$ cat config.mk
export PLATFORM = ihp-sg13g2
export DESIGN_NAME = fm_mix_seq
export DESIGN_NICKNAME = d
export VERILOG_FILES = /design/src/rtl/fm_pkg.sv /design/src/rtl/fm_sat_scale.sv /design/src/rtl/fm_mix_seq.sv
export SDC_FILE = /design/constraint.sdc
export NUM_CORES = 1
export LEC_CHECK = 0
export BUFFER_PORTS_ARGS = -buffer_cell sg13g2_buf_4
export CAP_MARGIN = 25
export CORE_ASPECT_RATIO = 0.7
export CORE_UTILIZATION = 55
export CTS_CLUSTER_SIZE = 6
export DETAILED_ROUTE_END_ITERATION = 10
export GPL_TIMING_DRIVEN = 0
export PLACE_DENSITY_LB_ADDON = 0.25
export SLEW_MARGIN = 30
export SYNTH_ARGS = -nofsm -noshare
export SYNTH_HDL_FRONTEND = slang
export SYNTH_SLANG_ARGS = --single-unit
$ cat constraint.sdc
create_clock -name clk -period 6.95 [get_ports clk]
set_clock_uncertainty 0.05 [all_clocks]
set_input_delay 1.39 -clock clk [delete_from_list [all_inputs] [get_ports clk]]
set_output_delay 1.39 -clock clk [all_outputs]
set_load 0.005 [all_outputs]
$ cat src/rtl/fm_pkg.sv
// Shared constants for the FM mix engine: sequencer state encoding and
// the fixed-point shifts used by panning and master volume.
package fm_pkg;

    localparam logic [2:0] ST_IDLE    = 3'd0;
    localparam logic [2:0] ST_START   = 3'd1;
    localparam logic [2:0] ST_PROCESS = 3'd2;
    localparam logic [2:0] ST_NEXT    = 3'd3;
    localparam logic [2:0] ST_OUTPUT  = 3'd4;

    localparam logic [7:0]  VOL_UNITY = 8'h80;
    localparam int unsigned PAN_SHIFT = 8;
    localparam int unsigned VOL_SHIFT = 7;

endpackage

$ cat src/rtl/fm_sat_scale.sv
// Applies master volume to a signed mix accumulator and saturates the
// result to the signed audio output range.
module fm_sat_scale
    import fm_pkg::*;
#(
    parameter int ACC_W     = 19,
    parameter int OUT_WIDTH = 16
) (
    input  logic signed [ACC_W-1:0]     acc,
    input  logic        [7:0]           volume,
    output logic signed [OUT_WIDTH-1:0] sat
);

    localparam int SW = ACC_W + 9;
    localparam logic signed [SW-1:0] SAT_MAX = {{(SW-OUT_WIDTH+1){1'b0}}, {(OUT_WIDTH-1){1'b1}}};
    localparam logic signed [SW-1:0] SAT_MIN = ~SAT_MAX;

    logic signed [SW-1:0] acc_ext;
    logic signed [SW-1:0] vol_ext;
    logic signed [SW-1:0] scaled;

    assign acc_ext = SW'(acc);
    assign vol_ext = SW'(volume);
    assign scaled  = (acc_ext * vol_ext) >>> VOL_SHIFT;

    always_comb begin
        sat = scaled[OUT_WIDTH-1:0];
        if (scaled > SAT_MAX) begin
            sat = SAT_MAX[OUT_WIDTH-1:0];
        end else if (scaled < SAT_MIN) begin
            sat = SAT_MIN[OUT_WIDTH-1:0];
        end
    end

endmodule

$ cat src/rtl/fm_mix_seq.sv
// Slot sequencer and stereo mix engine: sample tick generation, per-slot
// operator stepping, panned accumulation and volume-scaled stereo output.
module fm_mix_seq
    import fm_pkg::*;
#(
    parameter int NUM_OPS    = 64,
    parameter int SAMPLE_DIV = 506,
    parameter int IN_WIDTH   = 13,
    parameter int OUT_WIDTH  = 16
) (
    input  logic                        clk,
    input  logic                        reset_n,
    input  logic                        enable,
    input  logic [7:0]                  volume,
    input  logic signed [IN_WIDTH-1:0]  op_result,
    input  logic                        do_sum,
    input  logic [7:0]                  pan_l,
    input  logic [7:0]                  pan_r,
    output logic [$clog2(NUM_OPS)-1:0]  op_sel,
    output logic                        op_next,
    output logic                        op_reset,
    output logic                        busy,
    output logic [OUT_WIDTH-1:0]        audio_l,
    output logic [OUT_WIDTH-1:0]        audio_r,
    output logic                        audio_valid,
    input  logic                        audio_ready,
    output logic [7:0]                  overrun_cnt
);

    localparam int SEL_W = $clog2(NUM_OPS);
    localparam int ACC_W = IN_WIDTH + SEL_W;
    localparam int CNT_W = $clog2(SAMPLE_DIV);
    localparam int PW    = IN_WIDTH + 9;

    logic [CNT_W-1:0]          div_cnt;
    logic                      tick;
    logic [2:0]                state;
    logic signed [ACC_W-1:0]   acc_l;
    logic signed [ACC_W-1:0]   acc_r;
    logic signed [PW-1:0]      op_ext;
    logic signed [PW-1:0]      pan_l_ext;
    logic signed [PW-1:0]      pan_r_ext;
    logic signed [IN_WIDTH-1:0] panned_l;
    logic signed [IN_WIDTH-1:0] panned_r;
    logic signed [OUT_WIDTH-1:0] sat_l;
    logic signed [OUT_WIDTH-1:0] sat_r;
    logic                      overrun_evt;

    always_ff @(posedge clk or negedge reset_n) begin
        if (!reset_n) begin
            div_cnt <= '0;
            tick    <= 1'b0;
        end else begin
            tick    <= (div_cnt == CNT_W'(SAMPLE_DIV - 1));
            div_cnt <= (div_cnt == CNT_W'(SAMPLE_DIV - 1)) ? '0 : div_cnt + 1'b1;
        end
    end

    // Product formed at full width before the shift, then truncated.
    assign op_ext    = PW'(op_result);
    assign pan_l_ext = PW'(pan_l);
    assign pan_r_ext = PW'(pan_r);
    assign panned_l  = IN_WIDTH'((op_ext * pan_l_ext) >>> PAN_SHIFT);
    assign panned_r  = IN_WIDTH'((op_ext * pan_r_ext) >>> PAN_SHIFT);

    assign op_next     = (state == ST_NEXT);
    assign busy        = (state != ST_IDLE);
    // A dropped tick and an unread-sample overwrite share one increment.
    assign overrun_evt = (tick && busy) ||
                         (state == ST_OUTPUT && audio_valid && !audio_ready);

    always_ff @(posedge clk or negedge reset_n) begin
        if (!reset_n) begin
            state       <= ST_IDLE;
            op_sel      <= '0;
            op_reset    <= 1'b1;
            acc_l       <= '0;
            acc_r       <= '0;
            audio_l     <= '0;
            audio_r     <= '0;
            audio_valid <= 1'b0;
            overrun_cnt <= '0;
        end else begin
            if (overrun_evt && overrun_cnt != 8'hFF) begin
                overrun_cnt <= overrun_cnt + 8'd1;
            end
            if (audio_valid && audio_ready) begin
                audio_valid <= 1'b0;
            end
            case (state)
                ST_IDLE: begin
                    if (tick && enable) state <= ST_START;
                end
                ST_START: begin
                    op_sel <= '0;
                    state  <= ST_PROCESS;
                end
                ST_PROCESS: begin
                    if (!op_reset && do_sum) begin
                        acc_l <= acc_l + ACC_W'(panned_l);
                        acc_r <= acc_r + ACC_W'(panned_r);
                    end
                    state <= ST_NEXT;
                end
                ST_NEXT: begin
                    if (op_sel == SEL_W'(NUM_OPS - 1)) begin
                        state <= ST_OUTPUT;
                    end else begin
                        op_sel <= op_sel + 1'b1;
                        state  <= ST_PROCESS;
                    end
                end
                ST_OUTPUT: begin
                    audio_l     <= sat_l;
                    audio_r     <= sat_r;
                    audio_valid <= 1'b1;
                    acc_l       <= '0;
                    acc_r       <= '0;
                    op_reset    <= 1'b0;
                    state       <= ST_IDLE;
                end
                default: state <= ST_IDLE;
            endcase
        end
    end

    fm_sat_scale #(.ACC_W(ACC_W), .OUT_WIDTH(OUT_WIDTH)) u_scale_l (
        .acc    (acc_l),
        .volume (volume),
        .sat    (sat_l)
    );

    fm_sat_scale #(.ACC_W(ACC_W), .OUT_WIDTH(OUT_WIDTH)) u_scale_r (
        .acc    (acc_r),
        .volume (volume),
        .sat    (sat_r)
    );

endmodule

-- Yosys cells after proc, flatten, opt, wreduce, memory -nomap -nowiden
Index checks and enable logic that the tools add are counted.
- flip-flop bits (word level): 99
- memories kept: 0
- latch bits: 0
- logic and storage cells: 67
- memory bits (writable): 0
- memory bits (read-only): 0
- bits of input ports: 42
- multiplexer cells: 16
- reduce and logical (&&, ||, !) cells: 17
- add/subtract/negate cells: 5
- bitwise logic cells: 0
- divide/modulo/power cells: 0
- magnitude comparators: 4
- multiply operators: 4
- shifts and indexed selects: 0
- equal/unequal tests: 10
- operators with widths (operator ; count):
    $pmux 19 s2 ; 2
    $mux 16 ; 4
    $mul 19x9->28 ; 2
    $gt 21x16->1 const B ; 2
    $lt 21x16->1 const B ; 2
    $mul 13x9->21 ; 2
    $add 19x13->19 ; 2
    $mux 19 ; 2
    $pmux 3 s4 ; 1
    $pmux 6 s2 ; 1
    $add 9x1->9 const B ; 1
    $eq 9x9->1 const B ; 1
    $mux 9 ; 1
    $add 8x1->8 const B ; 1
    $ne 8x8->1 const B ; 1
    $logic_and 1x1->1 ; 7
    $add 6x1->6 const B ; 1
    $eq 3x2->1 const B ; 2
    $eq 6x6->1 const B ; 1
    $mux 3 ; 2
    $mux 6 ; 1
    $ne 2x2->1 const B ; 3
    $reduce_bool 2->1 ; 3
    $reduce_and 2->1 ; 2
    other kinds (7) ; 9

-- Longest topological paths before layout
Gate-level depths: netlist of the first run.
- word-level depth: 5
- depth in mapped cells: 38
- gate-level depth less buffers: 27

-- Hierarchy
From an unflattened synthesis of the first run, not the netlist that was laid out.
- cells, all modules: 4982
- area, all modules: 56122.4 µm²
- by module, submodules not included (module ; instances ; seq. area each (µm²) ; area each (µm²) ; cells each):
    fm_mix_seq ; 1 ; 4849.9 ; 28283.2 ; 2376
    fm_sat_scale ; 2 ; 0.0 ; 13919.6 ; 1303

-- Worst setup path after synthesis of the first run
Ideal clock, no wire load.
- path type: input to register
- start point: input pan_r[3]
- end point: register acc_r[15]
- path buffers: 8
- arrival: 5.197 ns
- stages: 34
- path slack: 1.584 ns
- required time: 6.781 ns
- cells stage by stage: buf_4 > nand2_1 > xnor2_1 > xnor2_1 > xor2_1 > xnor2_1 > xnor2_1 > buf_2 > xor2_1 > o21ai_1 > a221oi_1 > buf_4 > and3_1 > buf_2 > or4_1 > and4_1 > buf_4 > and3_1 > buf_2 > nor3_1 > nor4_2 > a221oi_1 > or3_1 > buf_4 > o21ai_1 > a21o_1 > buf_8 > o21ai_1 > nor4_2 > nor2_2 > nor4_2 > nand2b_2 > mux2_1 > a21o_1
- word-level cells in the longest chain between the ends: 4
- ends and longest elaborated chain (element ; line ; RTL):
    start, declared ; fm_mix_seq.sv:18 ; input logic [7:0] pan_r,
    $mul 13x9->21 ; fm_mix_seq.sv:64 ; assign panned_r = IN_WIDTH'((op_ext * pan_r_ext) >>> PAN_SHIFT);
    $add 19x13->19 ; fm_mix_seq.sv:101 ; acc_r <= acc_r + ACC_W'(panned_r);
    $mux 19 ; fm_mix_seq.sv:99 ; if (!op_reset && do_sum) begin
    $pmux 19 s2 ; fm_mix_seq.sv:90 ; case (state)
    end signal, assigned ; fm_mix_seq.sv:101 ;
    end, declared ; fm_mix_seq.sv:39 ; logic signed [ACC_W-1:0] acc_r;
No other way between the ends. The select of a mux whose other input is x is not followed.
A chain may end at the register's enable or synchronous reset.

-- Worst setup path after layout of the first run
- start point: input volume[2]
- end point: register audio_l[12]
- word-level cells in the longest chain between the ends: 4
- elaborated cells between the ends (all ways): 5
- classes of those cells: mul (1); order compare (2); mux (2)
- ends and longest elaborated chain (element ; line ; RTL):
    start, declared ; fm_mix_seq.sv:14 ; input logic [7:0] volume,
    $mul 19x9->28 (*) ; fm_sat_scale.sv:24 ; assign scaled = (acc_ext * vol_ext) >>> VOL_SHIFT;
    $lt 21x16->1 ; fm_sat_scale.sv:30 ; end else if (scaled < SAT_MIN) begin
    $mux 16 ; fm_sat_scale.sv:30 ;
    $mux 16 (*) ; fm_sat_scale.sv:28 ; if (scaled > SAT_MAX) begin
    end signal, assigned ; fm_mix_seq.sv:114 ; audio_l <= sat_l;
    end, declared ; fm_mix_seq.sv:23 ; output logic [OUT_WIDTH-1:0] audio_l,
Mark *: on every way between the ends. The rest lies on a longest branch, timed or not.

==> results of run 1 <==
[synth_stat cells, drive strengths merged, types with 26 or more instances]
cell      n  area (sq um)
or2     136          1230
nand4    77           838
nor2    352          2570
nor3     85           800
buf     533          5860
dfrbpq   99          4850
xnor2   590          8560
nand2   835          6100
a22oi   140          1520
or3      32           406
a221oi   67           973
o21ai   558          5060
inv     176           960
and3     28           356
xor2    192          2790
mux2     26           474
nand3   113          1030
nand2b  105           963
nor2b    63           579
a21oi   348          3250
nand3b   33           419
and2    160          1450
a21o    119          1510
[tightest hold or removal path, stage by stage, from the launching register on]
cell and delay [ps]:
dfrbpq_1 180, inv_1 30, a21oi_1 50
[metal layers]
metal   vias up  share of wire  routed length, um
Metal4       66          0.054               7220
Metal1    17000              -                  -
Metal2    15100           0.44              58500
Metal5        -          0.011               1410
Metal3     1243           0.50              66100
[metrics by stage]
step                      total power [mW]  hold WS (ps)   util  setup TNS (ps)
after detailed placement              2.84           247  0.585          -14290
final                                 3.47           249  0.599               0
after floorplan                       2.39           227      -               0
after CTS                             3.42           256  0.595               0
after global placement                2.77           237  0.566               0
after global routing                  3.69           278  0.599            -189
[power groups by stage]
stage / logic [mW] / registers, mW / clock network (mW)
floorplan: 1.61 / 0.780 / 0
global placement: 1.99 / 0.780 / 0
detailed placement: 2.06 / 0.779 / 0
CTS: 2.07 / 0.773 / 0.573
global route: 2.32 / 0.773 / 0.596
finish: 2.12 / 0.773 / 0.570
[worst paths after layout]
| path | from | cells past startpoint | slack (ps) | to |
|---|---|---|---|---|
| max reg2reg | acc_l[3] | 54 | 1050 | audio_l[12] |
| min reg2reg | audio_l[15] | 2 | 250 | audio_l[15] |
| min in group asynchronous | reset_n | 2 | 1520 | audio_r[5] |
| min | audio_l[15] | 2 | 250 | audio_l[15] |
| max in group asynchronous | reset_n | 6 | 4180 | div_cnt[3] |
| max | volume[2] | 51 | 60 | audio_l[12] |
[area by class of cell]
class | count | area [sq um] | share of cell area
Buffer | 533 | 5870 | 0.103
Clock buffer | 17 | 771 | 0.0135
Clock inverter | 13 | 70.8 | 0.00124
Inverter | 176 | 960 | 0.0168
Multi-Input combinational cell | 4101 | 41500 | 0.727
Sequential cell | 99 | 4850 | 0.0849
Timing Repair Buffer | 354 | 3080 | 0.0538
[what timing repair did]
action | in CTS | in global routing
setup endpoints to repair | 23 | 40
gates resized for setup | 12 | 25
setup buffers | 3 | 43
pin swaps | 2 | 15
[flip-flops by register name, indices dropped and copies added, names as in the netlist, 3 cells and up]
signal and flops:
acc_l 19, acc_r 19, audio_l 16, audio_r 16, div_cnt 9, op_sel 6
overrun_cnt 8, state 3
[logic make-up after synthesis]
logic type      after synthesis  share of synthesized area
simple gates               2061                      0.326
flops                        99                     0.0912
buf+inv                     709                      0.128
xor+xnor                    782                      0.214
mux                          26                    0.00891
compound gates             1232                      0.232
==> flow_summary.yaml, run 1 <==
power:
  power_frac_clock: 0.165
  power_density_nw_per_um2: 60.7
  p_seq_frac: 0.223
  pwr-share-comb: 0.612
  power_leakage_nw: 2640
  p_sw_mw: 1.50
  intPower_mw: 1.96
  switching_share: 0.434
  peakVddDrop_mv: 4.09
die:
  die_x_um: 407
  tap_cells: 0
  core_sq_um: 95400
  dieHeight_um: 295
  die_area_sq_um: 120000
  core.rowCount: 68
  initial_utilization: 0.557
  num_io_pins: 92
yosys:
  postSynthCellCount: 4909
  synth-seq-cells: 99
  ys_seq_area_frac: 0.0912
  mappedNetlistArea_sq_um: 53200
  ys_warn_count: 1
  synth.net_count: 4951
  avgSynthCellArea_sq_um: 10.8
  synthDistinctLibCells: 41
  synth-main-ff-cell: "dfrbpq_1"
grt:
  grt_pass1_vias: 31700
  grtUsagemetal2: 0.303
  track_usage: 0.141
  gr-usage-metal3: 0.255
  globalRoute.totalOverflow: 0
  grt_pass1_wl_um: 206000
  grt_antenna_before_repair: 0
  use_metal4: 0.00388
  grt.busiest_layer: "Metal2"
  grt_max_degree: 17
drt:
  via_per_inst: 6.32
  routedWlPerCell_um: 25.2
  vias: 33500
  drt.antenna.violating_nets: 0
  wl_um: 133000
  drtIter0Drc: 2177
  dr.pass1.iters: 5
  drc: 0
place:
  dpl_worst_slack_ps: -856
  dpl_cell_area_sq_um: 55800
  dp.cells: 5217
  place_congestion: 0.505
  io_buffers: 59
  dp_hpwl_um: 111000
sta:
  drv_fanout: 1
  hold_viol_final: 0
  finalSetupViolations: 0
  layout_setup_ws_ps: 59.7
  max_slew.worst_pin.slew_ps: 419
  timing.final.crit_share: 0.991
  period_needed_ps: 6890
  final_max_slew_viol_count: 0
  fmax_ghz: 0.145
  rsz0062_at_grt: "yes"
  relSlewSlack: 0.833
clock_tree:
  cts_hold_buf: 0
  cts_sinks: 99
  root_buffer: "buf_16"
  clk_pin_slew_ps: 30
  clock_latency_ps: 230
  cts_buffers: 17
  cts_tree: "done"
  clockBufferDepth: 2
  htreeDepth: 4
finish:
  design_area_sq_um: 57100
  drive_above_1_share: 0.0780
  fillers: 5680
  mostFrequentLayoutCell: "nand2_1"
  fin_nets: 5324
  finalNonFillerCells: 5293
  diodes: 0
  mostFrequentLayoutCells: "823 x nand2_1, 590 x xnor2_1, 558 x o21ai_1"
  syn2layout_area_growth_pct: 7.47
setup_path:
  cp.required_ps: 7000
  cp.arrival_ps: 6940
  crit_top_cell: "buf_1"
  path_delay_family: "buffers and inverters"
  crit_buf_inv: 37
  critPathKind: "primary input to flop"
  end_kind: "flop"
  crit_slowest_cell: "nor4_2"
  crit_path_start_kind: "primary input"
  crit_fanout: 8
  critPathMaxStageDelay_ps: 240
flow_run:
  drv_cap: 0
status:
  violations: "max-fanout violations"
  run_status: "finished with violations"
min_path:
  min_path_type: "flop to flop"
Note: power is estimated with default switching activity, not from simulation.
==> inputs of run 2 (changes only) <==
--- a/config.mk
+++ b/config.mk
@@ -8,11 +8,12 @@
 export BUFFER_PORTS_ARGS = -buffer_cell sg13g2_buf_4
 export CAP_MARGIN = 25
 export CORE_ASPECT_RATIO = 0.7
-export CORE_UTILIZATION = 55
+export CORE_UTILIZATION = 67
 export CTS_CLUSTER_SIZE = 6
 export DETAILED_ROUTE_END_ITERATION = 10
 export GPL_TIMING_DRIVEN = 0
 export PLACE_DENSITY_LB_ADDON = 0.25
+export REMOVE_ABC_BUFFERS = 1
 export SLEW_MARGIN = 30
 export SYNTH_ARGS = -nofsm -noshare
 export SYNTH_HDL_FRONTEND = slang
==> flow_summary.yaml, run 2 (synthesis gave the netlist of run 1 again) <==
clock_tree:
  clk_pin_slew_ps: 30
  cts_sinks: 99
  cts_tree: "done"
  root_buffer: "buf_16"
  clock_latency_ps: 230
  clockBufferDepth: 2
  htreeDepth: 4
  cts_buffers: 17
setup_path:
  crit_path_start_kind: "primary input"
  path_delay_family: "buffers and inverters"
  crit_slowest_cell: "a221oi_1"
  critPathMaxStageDelay_ps: 240
  critPathKind: "primary input to flop"
  crit_top_cell: "buf_1"
  cp.arrival_ps: 6670
  cp.required_ps: 7020
  crit_fanout: 8
  crit_buf_inv: 13
  end_kind: "flop"
status:
  run_status: "finished with violations"
  violations: "max-fanout violations"
finish:
  mostFrequentLayoutCell: "nand2_1"
  finalNonFillerCells: 4921
  drive_above_1_share: 0.0345
  mostFrequentLayoutCells: "823 x nand2_1, 590 x xnor2_1, 558 x o21ai_1"
  fin_nets: 4952
  fillers: 4195
  diodes: 0
  design_area_sq_um: 52600
  syn2layout_area_growth_pct: -1.13
  reg_top3: "acc_l: 19 flops, acc_r: 19 flops"
power:
  power_leakage_nw: 1790
  power_frac_clock: 0.180
  intPower_mw: 1.84
  peakVddDrop_mv: 5.88
  p_seq_frac: 0.238
  pwr-share-comb: 0.582
  power_density_nw_per_um2: 61.7
  switching_share: 0.433
  p_sw_mw: 1.40
grt:
  grt_pass1_wl_um: 184000
  track_usage: 0.145
  grtUsagemetal2: 0.334
  use_metal4: 0.00808
  globalRoute.totalOverflow: 0
  grt_max_degree: 17
  grt_pass1_vias: 30600
  gr-usage-metal3: 0.245
  grt_antenna_before_repair: 0
  grt.busiest_layer: "Metal2"
die:
  dieHeight_um: 271
  die_x_um: 372
  tap_cells: 0
  num_io_pins: 92
  core_sq_um: 77500
  die_area_sq_um: 101000
  initial_utilization: 0.686
  core.rowCount: 61
flow_run:
  drv_cap: 0
sta:
  relSlewSlack: 0.842
  drv_fanout: 1
  holdWs_ps: 243
  timing.final.crit_share: 0.949
  max_slew.worst_pin.slew_ps: 397
  period_needed_ps: 6600
  final_max_slew_viol_count: 0
  fin_setup_tns_ps: 0
  finalSetupViolations: 0
  fmax_ghz: 0.152
  hold_viol_final: 0
place:
  dp_hpwl_um: 93200
  io_buffers: 91
  dpl_cell_area_sq_um: 51500
  dp.cells: 4861
  place_congestion: 0.483
drt:
  via_per_inst: 6.60
  routedWlPerCell_um: 23.3
  wl_um: 114000
  vias: 32500
  drc: 0
  drt.antenna.violating_nets: 0
  drtIter0Drc: 2609
  dr.pass1.iters: 5
min_path:
  min_path_type: "flop to flop"
-- run 2: worst register-to-register path, delay by kind of cell, from the launching register on --
family	cells	stage delay, ps
flip-flops	1	210
AND/OR/NAND/NOR	8	930
buffers and inverters	7	1300
XOR/XNOR	7	1260
AO/OA/AOI/OAI	11	1480
-- run 2: final cells by class --
type	instances	area [sq um]	area share
sequential	99	4850	0.0923
clock buffer	17	771	0.0147
multi-input combinational	4101	41500	0.789
inverter	176	960	0.0183
timing repair buffer	515	4420	0.0841
clock inverter	13	70.8	0.00135
-- run 2: timing repair --
item                                    in CTS  in global routing
endpoints found under the setup margin       8                 37
hold buffers                                 0                  0
setup buffers                                4                 28
gates resized for setup                      0                  3
pin swaps                                    2                 14
-- run 2: power by group through the flow --
stage	sequential (mW)	combinational, mW	clock, mW
after global routing	0.772	2.07	0.618
after global placement	0.780	1.74	0
after detailed placement	0.779	1.84	0
final	0.772	1.89	0.583
after floorplan	0.780	1.42	0
after CTS	0.772	1.85	0.592
-- run 2: per-layer routing --
| layer | vias to the layer above | wire (um) |
|---|---|---|
| Metal5 | - | 566 |
| Metal4 | 73 | 8810 |
| Metal3 | 1540 | 52600 |
| Metal2 | 14600 | 52400 |
| Metal1 | 16300 | - |
-- run 2: through the flow --
step	total power, mW	util	setup WS [ps]
after floorplan	2.20	-	1420
after global routing	3.46	0.678	-17.1
after CTS	3.21	0.676	2.25
final	3.24	0.678	351
after global placement	2.52	0.628	241
after detailed placement	2.61	0.664	-315
-- run 2: path summary, 6_finish.rpt --
check                             from          end  slack (ps)  cells after the start
min in group asynchronous      reset_n    acc_r[18]        1750                      3
setup / recovery             volume[2]   audio_r[7]         350                     40
setup reg to reg              acc_l[3]   audio_l[2]        1580                     33
hold / removal             audio_l[15]  audio_l[15]         240                      2
max in group asynchronous      reset_n   div_cnt[1]        4460                      6
hold reg to reg            audio_l[15]  audio_l[15]         240                      2
==> inputs of run 3 (changes only) <==
==> constraint.sdc (replaced) <==
create_clock -name clk -period 6.95 [get_ports clk]
set_clock_uncertainty 0.05 [all_clocks]
set_input_delay 1.0425 -clock clk [delete_from_list [all_inputs] [get_ports clk]]
set_output_delay 1.0425 -clock clk [all_outputs]
set_load 0.005 [all_outputs]
==> flow_summary.yaml, run 3 (synthesis gave the netlist of run 1 again) <==
status:
  run_status: "finished with violations"
  violations: "max-fanout violations"
sta:
  relSlewSlack: 0.829
  max_slew.worst_pin.slew_ps: 429
  period_needed_ps: 6540
  final_max_slew_viol_count: 0
  finalSetupViolations: 0
  timing.final.crit_share: 0.941
  fmax_ghz: 0.153
  layout_setup_ws_ps: 409
  hold_viol_final: 0
  holdWs_ps: 243
  fin_setup_tns_ps: 0
  rsz0062_at_grt: "no"
  drv_fanout: 1
die:
  die_area_sq_um: 101000
  num_io_pins: 92
  dieHeight_um: 271
  tap_cells: 0
  core.rowCount: 61
  die_x_um: 372
  core_sq_um: 77500
  initial_utilization: 0.686
clock_tree:
  root_buffer: "buf_16"
  cts_tree: "done"
  clk_pin_slew_ps: 30
  cts_hold_buf: 0
  htreeDepth: 4
  clock_latency_ps: 230
  cts_sinks: 99
  cts_buffers: 17
  cts_resized: 0
  clockBufferDepth: 2
drt:
  wl_um: 114000
  via_per_inst: 6.60
  vias: 32400
  drc: 0
  drtIter0Drc: 2578
  dr.pass1.iters: 5
  routedWlPerCell_um: 23.3
  drt.antenna.violating_nets: 0
min_path:
  min_path_type: "flop to flop"
  hold_depth: 2
finish:
  diodes: 0
  reg_top3: "acc_l: 19 flops, acc_r: 19 flops"
  finalNonFillerCells: 4905
  fin_nets: 4936
  drive_above_1_share: 0.0330
  syn2layout_area_growth_pct: -1.38
  design_area_sq_um: 52400
  mostFrequentLayoutCell: "nand2_1"
  mostFrequentLayoutCells: "823 x nand2_1, 590 x xnor2_1, 558 x o21ai_1"
  fin_util: 0.677
place:
  dp.cells: 4861
  dpl_cell_area_sq_um: 51500
  io_buffers: 91
  place_congestion: 0.483
  dpl_worst_slack_ps: 32.2
  dp_hpwl_um: 93200
setup_path:
  crit_top_cell: "o21ai_1"
  reg2reg_depth: 32
  critPathMaxStageDelay_ps: 330
  crit_path_start: "volume[2]"
  cp.arrival_ps: 6580
  critPathCapture: "audio_l[3]"
  crit_fanout: 8
  ff2ff_setup_slack_ps: 1250
  crit_path_start_kind: "primary input"
  cp.required_ps: 6990
  path_depth: 35
  r2r-start: "acc_l[3]"
  crit_slowest_cell: "a221oi_1"
  critPathKind: "primary input to flop"
  rr_endpoint: "audio_l[3]"
  end_kind: "flop"
  path_delay_family: "compound AO/OA/AOI/OAI gates"
  crit_buf_inv: 8
grt:
  grt_pass1_vias: 30600
  globalRoute.totalOverflow: 0
  grtUsagemetal2: 0.334
  grt_max_degree: 17
  use_metal4: 0.00770
  grt_pass1_wl_um: 184000
  track_usage: 0.145
  grt.busiest_layer: "Metal2"
  gr-usage-metal3: 0.245
  grt_antenna_before_repair: 0
power:
  peakVddDrop_mv: 5.89
  power_density_nw_per_um2: 61.8
  p_total_mw: 3.24
  power_leakage_nw: 1800
flow_run:
  drv_cap: 0
-- run 3: cell count changes in the layout (fill, tap and decap cells not counted) --
cell	delta
buf_1	-8
buf_2	-8
-- run 3: worst min-delay path: stages, from the launching register on --
cell and delay [ps]:
dfrbpq_1 170, inv_1 30, a21oi_1 50
-- run 3: worst min-delay path by stage --
stage,from,to
after floorplan,overrun_cnt[3],overrun_cnt[3]
after global placement,audio_l[15],audio_l[15]
after detailed placement,audio_l[15],audio_l[15]
after CTS,overrun_cnt[5],overrun_cnt[5]
after global routing,overrun_cnt[5],overrun_cnt[5]
final,audio_l[15],audio_l[15]
-- run 3: cell type report --
class	instances	area, sq um
clock buffers	17	771
clock inverters	13	70.8
fillers	4201	25000
inverters	176	960
multi-input cells	4101	41500
flip-flops and latches	99	4850
repair buffers	499	4290
-- run 3: per-layer routing --
metal   vias up  wire (um)  part of all wire
Metal5        -        348            0.0030
Metal4       54       8900             0.078
Metal3     1471      52900              0.46
Metal2    14600      52100              0.46
Metal1    16300          -                 -
-- run 3: power breakdown --
part	internal (mW)	total (mW)	switching, mW
Combinational	0.708	1.88	1.17
Clock	0.359	0.585	0.224
Sequential	0.770	0.772	0.00214
Total	1.84	3.24	1.40
-- run 3: what timing repair did --
item,4_1_cts,5_1_grt
setup endpoints to repair,0,16
hold endpoints to repair,0,0
setup buffers,0,15
